## src/rtl/alu_cntrl_pipe.sv

```systemverilog
// ALU control decode stage: function code -> (class, sub-op) with a one-entry output
// register, multi-cycle mul/div issue blocking and a saturating illegal-code counter.
module alu_cntrl_pipe #(
  parameter int unsigned FUNC_W  = 4,
  parameter int unsigned MUL_LAT = 3,
  parameter int unsigned DIV_LAT = 8,
  parameter int unsigned CNT_W   = 8
) (
  input  logic              in_clk,
  input  logic              in_rst,
  input  logic              in_valid,
  input  logic [FUNC_W-1:0] in_func,
  input  logic              in_ready,
  output logic              out_ready,
  output logic              out_valid,
  output logic [1:0]        out_fc2,
  output logic [3:0]        out_fc4,
  output logic              out_illegal,
  output logic              out_busy,
  output logic [CNT_W-1:0]  out_illegal_cnt
);

  localparam int unsigned MAX_LAT = (MUL_LAT > DIV_LAT) ? MUL_LAT : DIV_LAT;
  localparam int unsigned BUSY_W  = (MAX_LAT > 1) ? $clog2(MAX_LAT) : 1;
  localparam logic [BUSY_W-1:0] MUL_LOAD = BUSY_W'(MUL_LAT - 1);
  localparam logic [BUSY_W-1:0] DIV_LOAD = BUSY_W'(DIV_LAT - 1);
  localparam logic [CNT_W-1:0]  CNT_MAX  = '1;

  logic              r_valid;
  logic [1:0]        r_fc2;
  logic [3:0]        r_fc4;
  logic              r_illegal;
  logic [BUSY_W-1:0] r_busy_cnt;
  logic [CNT_W-1:0]  r_ill_cnt;

  logic       w_busy;
  logic       w_accept;
  logic       w_is_mul;
  logic       w_is_div;
  logic [3:0] w_code;
  logic [1:0] w_fc2;
  logic [3:0] w_fc4;
  logic       w_illegal;

  assign w_busy   = (r_busy_cnt != '0);
  assign w_accept = in_valid & out_ready;
  assign w_is_mul = (in_func == FUNC_W'(4));
  assign w_is_div = (in_func == FUNC_W'(5));
  assign w_code   = in_func[3:0];

  // Function-code decode; anything at or above 15 (any width) is illegal.
  always_comb begin
    w_fc2     = 2'b11;
    w_fc4     = 4'b0000;
    w_illegal = 1'b1;
    if (in_func < FUNC_W'(15)) begin
      w_illegal = 1'b0;
      case (w_code)
        4'd0:    begin w_fc2 = 2'b00; w_fc4 = 4'b0000; end
        4'd1:    begin w_fc2 = 2'b00; w_fc4 = 4'b0001; end
        4'd2:    begin w_fc2 = 2'b00; w_fc4 = 4'b0010; end
        4'd3:    begin w_fc2 = 2'b00; w_fc4 = 4'b0011; end
        4'd4:    begin w_fc2 = 2'b00; w_fc4 = 4'b0100; end
        4'd5:    begin w_fc2 = 2'b00; w_fc4 = 4'b0101; end
        4'd6:    begin w_fc2 = 2'b00; w_fc4 = 4'b1000; end
        4'd7:    begin w_fc2 = 2'b00; w_fc4 = 4'b1001; end
        4'd8:    begin w_fc2 = 2'b00; w_fc4 = 4'b1010; end
        4'd9:    begin w_fc2 = 2'b00; w_fc4 = 4'b1011; end
        4'd10:   begin w_fc2 = 2'b01; w_fc4 = 4'b0000; end
        4'd11:   begin w_fc2 = 2'b01; w_fc4 = 4'b0001; end
        4'd12:   begin w_fc2 = 2'b10; w_fc4 = 4'b0000; end
        4'd13:   begin w_fc2 = 2'b10; w_fc4 = 4'b0001; end
        4'd14:   begin w_fc2 = 2'b10; w_fc4 = 4'b0010; end
        default: begin w_fc2 = 2'b11; w_fc4 = 4'b0000; w_illegal = 1'b1; end
      endcase
    end
  end

  // Output register, busy countdown and illegal counter.
  always_ff @(posedge in_clk) begin
    if (in_rst) begin
      r_valid    <= 1'b0;
      r_fc2      <= 2'b00;
      r_fc4      <= 4'b0000;
      r_illegal  <= 1'b0;
      r_busy_cnt <= '0;
      r_ill_cnt  <= '0;
    end else begin
      if (w_accept) begin
        r_valid   <= 1'b1;
        r_fc2     <= w_fc2;
        r_fc4     <= w_fc4;
        r_illegal <= w_illegal;
      end else if (in_ready) begin
        r_valid <= 1'b0;
      end

      // Accept is only possible with the counter at zero, so load never races decrement.
      if (w_accept && w_is_mul) begin
        r_busy_cnt <= MUL_LOAD;
      end else if (w_accept && w_is_div) begin
        r_busy_cnt <= DIV_LOAD;
      end else if (w_busy) begin
        r_busy_cnt <= r_busy_cnt - BUSY_W'(1);
      end

      if (w_accept && w_illegal && (r_ill_cnt != CNT_MAX)) begin
        r_ill_cnt <= r_ill_cnt + CNT_W'(1);
      end
    end
  end

  assign out_ready       = (~r_valid | in_ready) & ~w_busy;
  assign out_valid       = r_valid;
  assign out_fc2         = r_fc2;
  assign out_fc4         = r_fc4;
  assign out_illegal     = r_illegal;
  assign out_busy        = w_busy;
  assign out_illegal_cnt = r_ill_cnt;

endmodule
```

## config.mk

```make
export PLATFORM = ihp-sg13g2
export DESIGN_NAME = alu_cntrl_pipe
export DESIGN_NICKNAME = d
export VERILOG_FILES = /design/src/rtl/alu_cntrl_pipe.sv
export SDC_FILE = /design/constraint.sdc
export NUM_CORES = 1
export LEC_CHECK = 0
export ABC_CLOCK_PERIOD_IN_PS = 1600
export BUFFER_PORTS_ARGS = -buffer_cell sg13g2_buf_2
export CAP_MARGIN = 10
export CORE_AREA = 18 18 81 84
export CTS_CLUSTER_DIAMETER = 30
export DETAILED_ROUTE_END_ITERATION = 8
export DIE_AREA = 0 0 99 102
export PLACE_DENSITY = 0.69
export SLEW_MARGIN = 20
export SYNTH_ARGS = -nofsm -noshare
export SYNTH_HDL_FRONTEND = slang
export SYNTH_SLANG_ARGS = --single-unit
```

## constraint.sdc

```tcl
create_clock -name in_clk -period 1.6 [get_ports in_clk]
set_clock_uncertainty 0.15 [all_clocks]
set_input_delay 0.16 -clock in_clk [delete_from_list [all_inputs] [get_ports in_clk]]
set_output_delay 0.16 -clock in_clk [all_outputs]
set_load 0.02 [all_outputs]
```

## ihp-sg13g2_excerpts/config.mk

```make
# From ihp-sg13g2/config.mk (excerpt)
# The design's config.mk overrides what is set with ?=.
export DONT_USE_CELLS += \
sg13g2_lgcp_1 \
sg13g2_sighold \
sg13g2_slgcp_1 \
sg13g2_dfrbp_2
export MIN_ROUTING_LAYER    ?= Metal2
export MAX_ROUTING_LAYER    ?= Metal5
```

## ihp-sg13g2_excerpts/tech.lef

```lef
# From ihp-sg13g2/lef/sg13g2_tech.lef (excerpt)
LAYER Metal2
  TYPE ROUTING ;
  DIRECTION VERTICAL ;
  PITCH 0.48 ;
  WIDTH 0.20 ;
END Metal2
LAYER Metal3
  TYPE ROUTING ;
  DIRECTION HORIZONTAL ;
  PITCH 0.42 ;
  WIDTH 0.20 ;
END Metal3
LAYER Metal4
  TYPE ROUTING ;
  DIRECTION VERTICAL ;
  PITCH 0.48 ;
  WIDTH 0.20 ;
END Metal4
LAYER Metal5
  TYPE ROUTING ;
  DIRECTION HORIZONTAL ;
  PITCH 0.42 ;
  WIDTH 0.20 ;
END Metal5
# From ihp-sg13g2/lef/sg13g2_stdcell.lef (excerpt)
SITE CoreSite
  CLASS CORE ;
  SIZE 0.48 BY 3.78 ;
END CoreSite
```

## ihp-sg13g2_excerpts/setRC.tcl

```tcl
# From ihp-sg13g2/setRC.tcl (excerpt)
# kohm/um and pF/um, for estimates until the routed wires are extracted.
set_layer_rc -layer Metal2 -resistance 2.53519E-03 -capacitance 1.69121E-04
set_layer_rc -layer Metal3 -resistance 1.54329E-03 -capacitance 1.82832E-04
set_layer_rc -layer Metal4 -resistance 6.31424E-04 -capacitance 1.66454E-04
set_layer_rc -layer Metal5 -resistance 6.84051E-04 -capacitance 8.57431E-05
set_wire_rc -signal -resistance 2.07259E-03 -capacitance 1.73072E-04
set_wire_rc -clock -resistance 2.48603E-03 -capacitance 1.44812E-04
```

## ihp-sg13g2_excerpts/cells.lib

```liberty
/* An excerpt, not the whole library; the values are those that the flow read. Cells: for some kinds
   of gate, the type with the most total area after synthesis (run 1). It also covers part of the
   worst setup path after layout (run 1). Delay tables are given for some arcs of that path, cut to
   the rows and columns near its slews and loads. Other cells, attributes and tables are omitted. */
/* ihp-sg13g2/lib/sg13g2_stdcell_typ_1p20V_25C.lib */
library (sg13g2_stdcell_typ_1p20V_25C) {
  delay_model : table_lookup;
  capacitive_load_unit (1,pf);
  leakage_power_unit : "1pW";
  time_unit : "1ns";
  voltage_unit : "1V";
  nom_temperature : 25;
  nom_voltage : 1.2;
  operating_conditions (sg13g2_stdcell_typ_1p20V_25C) {
    process : 1;
    temperature : 25;
    voltage : 1.2;
  }
  lu_table_template (TIMING_DELAY_7x7ds1) {
    variable_1 : input_net_transition;
    variable_2 : total_output_net_capacitance;
  }
  cell (sg13g2_a21oi_1) {
    area : 9.072;
    cell_leakage_power : 114.477;
    pin (Y) {
      direction : "output";
      function : "!((A1*A2)+B1)";
    }
    pin (A1) {
      direction : "input";
      capacitance : 0.00301392;
      rise_capacitance : 0.00298592;
      fall_capacitance : 0.00304192;
    }
    pin (A2) {
      direction : "input";
      capacitance : 0.00304949;
      rise_capacitance : 0.00309582;
      fall_capacitance : 0.00300316;
    }
    pin (B1) {
      direction : "input";
      capacitance : 0.00287829;
      rise_capacitance : 0.0029488;
      fall_capacitance : 0.00280779;
    }
  }
  cell (sg13g2_and4_1) {
    area : 14.5152;
    pin (X) {
      direction : "output";
      function : "(A*B*C*D)";
      timing () {
        related_pin : "C";
        timing_sense : positive_unate;
        timing_type : combinational;
        cell_rise (TIMING_DELAY_7x7ds1) {
          index_1 ("0.0186, 0.0966");
          index_2 ("0.001, 0.0234");
          values ( \
            "0.135677, 0.218892", \
            "0.163985, 0.247489" \
          );
        }
      }
    }
    pin (A) {
      direction : "input";
      capacitance : 0.00236977;
      rise_capacitance : 0.0023564;
      fall_capacitance : 0.00238314;
    }
    pin (B) {
      direction : "input";
      capacitance : 0.00249579;
      rise_capacitance : 0.00253026;
      fall_capacitance : 0.00246131;
    }
    pin (C) {
      direction : "input";
      capacitance : 0.00249119;
      rise_capacitance : 0.00253497;
      fall_capacitance : 0.00244741;
    }
    pin (D) {
      direction : "input";
      capacitance : 0.00249915;
      rise_capacitance : 0.00255237;
      fall_capacitance : 0.00244592;
    }
  }
  cell (sg13g2_buf_1) {
    area : 7.2576;
    pin (X) {
      direction : "output";
      function : "A";
      timing () {
        related_pin : "A";
        timing_sense : positive_unate;
        timing_type : combinational;
        cell_rise (TIMING_DELAY_7x7ds1) {
          index_1 ("0.174, 0.3294, 0.6408");
          index_2 ("0.001, 0.0234");
          values ( \
            "0.103788, 0.170779", \
            "0.132908, 0.202704", \
            "0.172056, 0.249008" \
          );
        }
      }
    }
    pin (A) {
      direction : "input";
      capacitance : 0.00226339;
      rise_capacitance : 0.00229273;
      fall_capacitance : 0.00223405;
    }
  }
  cell (sg13g2_dfrbpq_1) {
    area : 48.9888;
    cell_leakage_power : 510.516;
    pin (Q) {
      direction : "output";
      function : "IQ";
      timing () {
        related_pin : "CLK";
        timing_sense : non_unate;
        timing_type : rising_edge;
        cell_fall (TIMING_DELAY_7x7ds1) {
          index_1 ("0.0186, 0.0966, 0.174");
          index_2 ("0.001, 0.0234");
          values ( \
            "0.154285, 0.209118", \
            "0.191894, 0.246853", \
            "0.217177, 0.272107" \
          );
        }
      }
    }
    pin (CLK) {
      direction : "input";
      capacitance : 0.00276968;
      rise_capacitance : 0.00296935;
      fall_capacitance : 0.00253673;
    }
    pin (D) {
      direction : "input";
      capacitance : 0.00141962;
      rise_capacitance : 0.00140953;
      fall_capacitance : 0.00142972;
    }
    pin (RESET_B) {
      direction : "input";
      capacitance : 0.00508666;
      rise_capacitance : 0.00509659;
      fall_capacitance : 0.00507838;
    }
    ff (IQ,IQN) {
      clear : "RESET_B'";
      clocked_on : "CLK";
      next_state : "D";
    }
  }
  cell (sg13g2_inv_4) {
    area : 10.8864;
    pin (Y) {
      direction : "output";
      function : "!(A)";
      timing () {
        related_pin : "A";
        timing_sense : negative_unate;
        timing_type : combinational;
        cell_fall (TIMING_DELAY_7x7ds1) {
          index_1 ("0.0966, 0.174");
          index_2 ("0.001, 0.0936, 0.156");
          values ( \
            "0.0319803, 0.117677, 0.155566", \
            "0.0399339, 0.151627, 0.196367" \
          );
        }
      }
    }
    pin (A) {
      direction : "input";
      capacitance : 0.0112211;
      rise_capacitance : 0.0114223;
      fall_capacitance : 0.0110198;
    }
  }
  cell (sg13g2_nand3_1) {
    area : 9.072;
    cell_leakage_power : 87.1848;
    pin (Y) {
      direction : "output";
      function : "!(A*B*C)";
    }
    pin (A) {
      direction : "input";
      capacitance : 0.00287977;
      rise_capacitance : 0.00291574;
      fall_capacitance : 0.0028438;
    }
    pin (B) {
      direction : "input";
      capacitance : 0.00300949;
      rise_capacitance : 0.00311491;
      fall_capacitance : 0.00290407;
    }
    pin (C) {
      direction : "input";
      capacitance : 0.00297917;
      rise_capacitance : 0.00310025;
      fall_capacitance : 0.00285809;
    }
  }
  cell (sg13g2_nor3_1) {
    area : 9.072;
    pin (Y) {
      direction : "output";
      function : "!(A+B+C)";
      timing () {
        related_pin : "C";
        timing_sense : negative_unate;
        timing_type : combinational;
        cell_fall (TIMING_DELAY_7x7ds1) {
          index_1 ("0.0186, 0.0966");
          index_2 ("0.001, 0.0234");
          values ( \
            "0.0238641, 0.073307", \
            "0.0474234, 0.119443" \
          );
        }
      }
    }
    pin (A) {
      direction : "input";
      capacitance : 0.00301098;
      rise_capacitance : 0.00297013;
      fall_capacitance : 0.00305182;
    }
    pin (B) {
      direction : "input";
      capacitance : 0.00302226;
      rise_capacitance : 0.00301265;
      fall_capacitance : 0.00303188;
    }
    pin (C) {
      direction : "input";
      capacitance : 0.00289876;
      rise_capacitance : 0.00297618;
      fall_capacitance : 0.00282134;
    }
  }
  cell (sg13g2_nor4_2) {
    area : 21.7728;
    pin (Y) {
      direction : "output";
      function : "!(A+B+C+D)";
      timing () {
        related_pin : "B";
        timing_sense : negative_unate;
        timing_type : combinational;
        cell_rise (TIMING_DELAY_7x7ds1) {
          index_1 ("0.0186, 0.0966");
          index_2 ("0.001, 0.0468, 0.078");
          values ( \
            "0.106402, 0.381209, 0.565723", \
            "0.131772, 0.407908, 0.592791" \
          );
        }
      }
    }
    pin (A) {
      direction : "input";
      capacitance : 0.00575888;
      rise_capacitance : 0.00569235;
      fall_capacitance : 0.0058254;
    }
    pin (B) {
      direction : "input";
      capacitance : 0.00571716;
      rise_capacitance : 0.00569981;
      fall_capacitance : 0.0057345;
    }
    pin (C) {
      direction : "input";
      capacitance : 0.00567206;
      rise_capacitance : 0.00570015;
      fall_capacitance : 0.00564397;
    }
    pin (D) {
      direction : "input";
      capacitance : 0.00553397;
      rise_capacitance : 0.00571868;
      fall_capacitance : 0.00534926;
    }
  }
}
```

**Cells and area after synthesis (run 1), for the excerpt's cell types**

Instances and area:

| cell | number | area of all instances (um^2) |
|---|---|---|
| dfrbpq_1 | 19 | 930.8 |
| a21oi_1 | 13 | 117.9 |
| nand3_1 | 10 | 90.7 |
| nor3_1 | 6 | 54.4 |
| and4_1 | 2 | 29.0 |
| buf_1 | 3 | 21.8 |
| nor4_2 | 1 | 21.8 |
| inv_4 | 1 | 10.9 |
| other types (18) | 58 | 578.8 |
| all cells | 113 | 1,856.1 |

**Worst setup path after layout (run 1), arc by arc**

With extracted wires. A load is pins plus wire; the timer also models wire resistance, so a delay can differ from the table's value at that load.

- Path type: reg-to-reg
- Launch clock arrival: 0.1907 ns

Arcs:

| cell | timing arc | edge in and out | wire delay to the input (ns) | input slew (ns) | load capacitance (pF) | arc delay (ns) | arrival at the output (ns) |
|---|---|---|---|---|---|---|---|
| dfrbpq_1 | CLK to Q | rise to fall | 0.0000 | 0.0584 | 0.0176 | 0.2140 | 0.4047 |
| nor3_2 | B to Y | fall to rise | 0.0002 | 0.0619 | 0.0209 | 0.1684 | 0.5733 |
| inv_4 | A to Y | rise to fall | 0.0003 | 0.1629 | 0.0251 | 0.0669 | 0.6404 |
| nor4_2 | B to Y | fall to rise | 0.0001 | 0.0472 | 0.0322 | 0.3030 | 0.9435 |
| buf_1 | A to X | rise to rise | 0.0004 | 0.3231 | 0.0154 | 0.1766 | 1.1205 |
| and4_1 | C to X | rise to rise | 0.0001 | 0.0764 | 0.0039 | 0.1674 | 1.2881 |
| nor3_1 | C to Y | rise to fall | 0.0000 | 0.0426 | 0.0017 | 0.0329 | 1.3210 |

- Arrival time: 1.3210 ns
- Data required time: 1.5269 ns
- Path slack: 0.2059 ns

==> results_dict.tcl, run 1 <==
set metrics [dict create \
    status "finished clean" \
    synth_top_area_cell "dfrbpq_1" \
    synth_seq_area_share_pct 50.1 \
    area_growth_syn_to_layout_pct 21.9 \
    finalHoldWorstSlack_ns 0.0281 \
    power.share.switching_pct 22.9 \
    min_path_type "input pin to register" \
    period_needed_ns 1.39 \
    die_h_um 102 \
    initial_core_util_pct 46.3 \
    cts_buffers 5 \
    slew_headroom_pct 87.1 \
    drt-initial-drc-count 67 \
    critPathRequiredTime_ns 1.53 \
    ir_worst_vdd_v 0.00265 \
    cts_resized 0 \
    ys_ff_latch 19 \
    fin_util_pct 56.4 \
    crit_type "register to register" \
    synth_most_common_cell "dfrbpq_1" \
    clkLatencyLatePin_ns 0.19 \
    post_drt_wl_per_cell_um 19.9 \
    core_um2 4010 \
    gr-usage-metal2_pct 13.1 \
    busiest_layer "Metal2" \
    finalMaxSlewViolations 0 \
    power_leakage_uw 0.117 \
    netlist_instances 113 \
    drc_errors 0 \
    critPathCaptureType "register" \
    yosysWarningCount 1 \
    vias 873 \
    n_antenna_cell 0 \
    maxCapViolCount 0 \
    root_buffer "buf_2" \
    power_frac_comb_pct 19.5 \
    port_buffers 25 \
    row_count 17 \
    routed_wirelength_um 3290 \
    p_clk_share_pct 15.2 \
    grt_max_degree 9 \
    grt_pass1_wl_um 5360 \
    critPathMaxFanout 8 \
    tns_ns 0 \
    setup_viol 0 \
    p_int_uw 838 \
    layout-drive-gt1-share_pct 21.8 \
    post-route-period-util_pct 87.1 \
    ioPinCount 26 \
    finalHoldViolCount 0 \
    use_metal4_pct 0 \
    cts_tree "done" \
    synth_top_area_share_pct 50.1 \
    tap-cell-count 0 \
    drv_fanout 0 \
    use_metal3_pct 7.54 \
    netlist-cell-type-count 26 \
    grt_remaining_overflow 0 \
    viasPerCell 5.29 \
    final_nets 174 \
    first_pass_iters 4 \
    htree_levels 2 \
    hpwl_um 2650 \
    crit_path_start_kind "register" \
    grt_use_total_pct 5.03 \
    antenna_found_initial 0 \
    fillers 233 \
    cts.sinks 19 \
    clk_pin_slew_ns 0.06 \
    synth_common_cells "dfrbpq_1, a21oi_1, nand3_1, nor2_1, nand2_1" \
    netlist_area_um2 1860 \
    worst_pin_slew_ns 0.323 \
    ys.flop_type "dfrbpq_1" \
    maxClockFrequency_mhz 717 \
    power_density_nw_per_um2 481 \
    gp_congestion 0.458 \
    synth.avg_cell_area_um2 16.4 \
    rsz0062_at_grt "false" \
    dieArea_um2 10100 \
    postRouteAntennaNets 0 \
    cp.arrival_ns 1.32 \
    grt_pass1_vias 880 \
    ys_top_cells_by_area "dfrbpq_1, a21oi_1, nand3_1" \
    die_w_um 99 \
    power_frac_seq_pct 65.3 \
    switchingPower_uw 249 \
    clockBufferDepth 2 \
]
[flip-flops by register name, summed over array words and instances, names as in the netlist]
signal and cells:
out_valid 1, out_fc2 2, out_illegal 1, out_illegal_cnt 8
r_busy_cnt 3, out_fc4 4
[kinds of logic after synthesis]
logic type,after synthesis,synth area share (%)
buffers and inverters,13,6.35
AND/OR/NAND/NOR,58,29.8
multiplexers,2,1.96
other,1,0.391
AO/OA/AOI/OAI,20,11.3
flip-flops,19,50.1
[cells in the final DEF (no fill, tap or decap), drive strengths merged, types with 2 or more instances in the layout]
cell,instances
dfrbpq,19
a21oi,13
or2,2
a221oi,5
nand2b,3
and3,2
nor3,8
tiehi,19
buf,37
and4,2
nand3,10
mux2,2
inv,9
nand2,8
nor2b,7
nor2,9
nor4,2
nand4,4
[final timing paths]
check / from / end / slack (ns) / cells past startpoint
setup / recovery: r_busy_cnt[0] / out_illegal_cnt[6] / 0.21 / 6
setup reg to reg: r_busy_cnt[0] / out_illegal_cnt[6] / 0.21 / 6
hold / removal: in_func[0] / out_fc4[0] / 0.03 / 3
hold reg to reg: out_fc4[0] / out_fc4[0] / 0.15 / 2
[critical path: stages (launching register included)]
cell	delay (ns)
dfrbpq_1	0.21
nor3_2	0.17
inv_4	0.07
nor4_2	0.30
buf_1	0.18
and4_1	0.17
nor3_1	0.03
[per-stage QoR]
stage | total power, µW | cell area, µm² | setup WS, ns | cells
after CTS | 1100 | 2260 | 0.207 | 165
after global routing | 1150 | 2260 | 0.106 | 165
final | 1090 | 2260 | 0.206 | 165
after global placement | 928 | 2200 | 0.267 | 158
after detailed placement | 935 | 2200 | 0.212 | 158
after floorplan | 858 | 1990 | 0.359 | 131
[routing by layer]
metal / vias to the layer above / part of all wire [%] / wire length [µm]
Metal1: 502 / - / -
Metal3: 17 / 40 / 1310
Metal5: - / 0 / 0
Metal4: 0 / 2.2 / 73
Metal2: 354 / 58 / 1910
[power by group through the flow]
stage / sequential [µW] / clock [µW] / combinational, µW
after detailed placement: 721 / 0 / 214
after global placement: 719 / 0 / 209
after global routing: 711 / 196 / 237
after floorplan: 733 / 0 / 126
final: 710 / 166 / 212
after CTS: 710 / 174 / 216
[final cells by class]
cell class | instances | area (µm²) | area share [%]
timing repair buffer | 33 | 294 | 13.0
inverter | 8 | 49.0 | 2.17
sequential | 19 | 931 | 41.1
tie | 19 | 138 | 6.09
clock inverter | 1 | 5.44 | 0.241
multi-input combinational | 80 | 800 | 35.4
clock buffer | 5 | 45.4 | 2.00
[repair_timing]
| item | in CTS | in global routing |
|---|---|---|
| endpoints found under the hold margin | 1 | 0 |
| hold buffers | 1 | 0 |
| setup buffers | 0 | 0 |
No activity file was read; power rests on OpenSTA's default activity.
==> inputs of run 2 (changes only) <==
--- a/config.mk
+++ b/config.mk
@@ -13,6 +13,7 @@
 export DETAILED_ROUTE_END_ITERATION = 8
 export DIE_AREA = 0 0 99 102
 export PLACE_DENSITY = 0.69
+export REMOVE_ABC_BUFFERS = 1
 export SLEW_MARGIN = 20
 export SYNTH_ARGS = -nofsm -noshare
 export SYNTH_HDL_FRONTEND = slang
==> results_dict.tcl, run 2 (synthesis gave the netlist of run 1 again) <==
set metrics [dict create \
    cp.arrival_ns 1.27 \
    ioPinCount 26 \
    dp.cells 158 \
    metal3_length_um 1360 \
    crit_path_start_kind "register" \
    hold_path_depth 3 \
    area_growth_syn_to_layout_pct 21.9 \
    rr_worst_depth 6 \
    antenna_found_initial 0 \
    post_drt_wl_per_cell_um 19.2 \
    cts_buffers 5 \
    critPathMaxFanout 6 \
    gp_congestion 0.491 \
    final_cell_mix "buf_2, dfrbpq_1, tiehi" \
    finalHoldWorstSlack_ns 0.0302 \
    initial_core_util_pct 46.3 \
    cp_slowest_cell "nor4_2" \
    viasPerCell 5.33 \
    critPathRequiredTime_ns 1.53 \
    whs_endpoint "r_busy_cnt[2]" \
    drt-metal2-wl_um 1730 \
    cts_tree "done" \
    rsz0062_at_grt "false" \
    maxClockFrequency_mhz 742 \
    fin_cells 165 \
    clkLatencyLatePin_ns 0.19 \
    grt_pass1_wl_um 5370 \
    power_leakage_uw 0.115 \
    maxCapViolCount 0 \
    path_delay_family "simple AND/OR/NAND/NOR gates" \
    timing.rr.end "out_illegal_cnt[6]" \
    cts.sinks 19 \
    cp_num_buf_inv 2 \
    route.metal4.wl_um 85 \
    core_um2 4010 \
    row_count 17 \
    hpwl_um 2590 \
    status "finished clean" \
    finalHoldViolCount 0 \
    post-route-period-util_pct 84.3 \
    tap-cell-count 0 \
    layout-drive-gt1-share_pct 21.8 \
    power_frac_seq_pct 65.5 \
    r2r-start "r_busy_cnt[0]" \
    clockBufferDepth 2 \
    drt-initial-drc-count 24 \
    routed_wirelength_um 3170 \
    critPathMaxStageDelay_ns 0.25 \
    power.share.switching_pct 22.7 \
    fillers 245 \
    root_buffer "buf_2" \
    power_frac_comb_pct 19.4 \
    post-cts-setup-buffer-count 0 \
    p_int_uw 838 \
    die_h_um 102 \
    finalMaxSlewViolations 0 \
    final_nets 174 \
    power_density_nw_per_um2 479 \
    first_pass_iters 4 \
    tns_ns 0 \
    n_antenna_cell 0 \
    critPathCaptureType "register" \
    period_needed_ns 1.35 \
    hp-start "in_func[0]" \
    clk_pin_slew_ns 0.06 \
    grt_remaining_overflow 0 \
    layout_commonest_cell "buf_2" \
    reg2reg_slack_ns 0.25 \
    vias 879 \
    setup_viol 0 \
    slew_headroom_pct 87.6 \
    crit_chain "nor3_2, inv_4, nor4_2, buf_1, and4_1, nor3_1" \
    switchingPower_uw 246 \
    grt_max_degree 9 \
    ir_worst_vdd_v 0.00367 \
    largest_reg_flops 8 \
    worst_pin_slew_ns 0.311 \
    crit_type "register to register" \
    min_path_type "input pin to register" \
    drv_fanout 0 \
    grt_use_total_pct 4.92 \
    grt_pass1_vias 908 \
    p_clk_share_pct 15.0 \
    port_buffers 25 \
    postRouteAntennaNets 0 \
    htree_levels 2 \
    dieArea_um2 10100 \
    drc_errors 0 \
    die_w_um 99 \
]
run 2: worst max path at each step:
| stage | startpoint | endpoint | slack (ns) | cells past startpoint |
|---|---|---|---|---|
| after global routing | r_busy_cnt[0] | out_illegal_cnt[4] | 0.11 | 6 |
| after floorplan | r_busy_cnt[0] | out_illegal_cnt[0] | 0.27 | 5 |
| after global placement | in_func[2] | out_illegal_cnt[6] | 0.29 | 6 |
| final | r_busy_cnt[0] | out_illegal_cnt[6] | 0.25 | 6 |
| after CTS | r_busy_cnt[0] | out_illegal_cnt[6] | 0.24 | 6 |
| after detailed placement | in_func[2] | out_illegal_cnt[6] | 0.25 | 6 |
run 2: what timing repair did:
item                      in CTS  in global routing
hold buffers                   1                  0
resized for setup              0                  0
hold endpoints to repair       4                  0
run 2: layout make-up:
cell class / instances / area (µm²) / area share (%)
sequential: 19 / 931 / 41.1
multi-input combinational: 80 / 800 / 35.4
timing repair buffer: 33 / 294 / 13.0
tie: 19 / 138 / 6.09
inverter: 8 / 49.0 / 2.17
clock buffer: 5 / 45.4 / 2.00
clock inverter: 1 / 5.44 / 0.241
run 2: power groups by stage:
stage | clock, µW | combinational, µW | sequential (µW)
final | 163 | 211 | 710
after floorplan | 0 | 115 | 733
after CTS | 172 | 214 | 710
after detailed placement | 0 | 212 | 721
after global placement | 0 | 210 | 719
after global routing | 196 | 236 | 712
run 2: worst register-to-register path: stages, from the launching register on:
cell and delay [ns]:
dfrbpq_1 0.21, nor3_2 0.16, inv_4 0.07, nor4_2 0.25, buf_1 0.19, and4_1 0.18, nor3_1 0.04
run 2: through the flow:
step	util, %	area, µm²	total power, µW	worst slack [ns]
after detailed placement	54.8	2200	933	0.248
after CTS	56.4	2260	1100	0.238
final	56.4	2260	1080	0.252
after global placement	54.8	2200	930	0.292
after global routing	56.4	2260	1140	0.111
after floorplan	-	1920	848	0.267
run 2: layer usage:
| layer | part of all wire, % | GRT usage [%] |
|---|---|---|
| Metal3 | 43 | 7.28 |
| Metal5 | 0 | 0 |
| Metal2 | 55 | 13.0 |
| Metal4 | 2.7 | 0 |
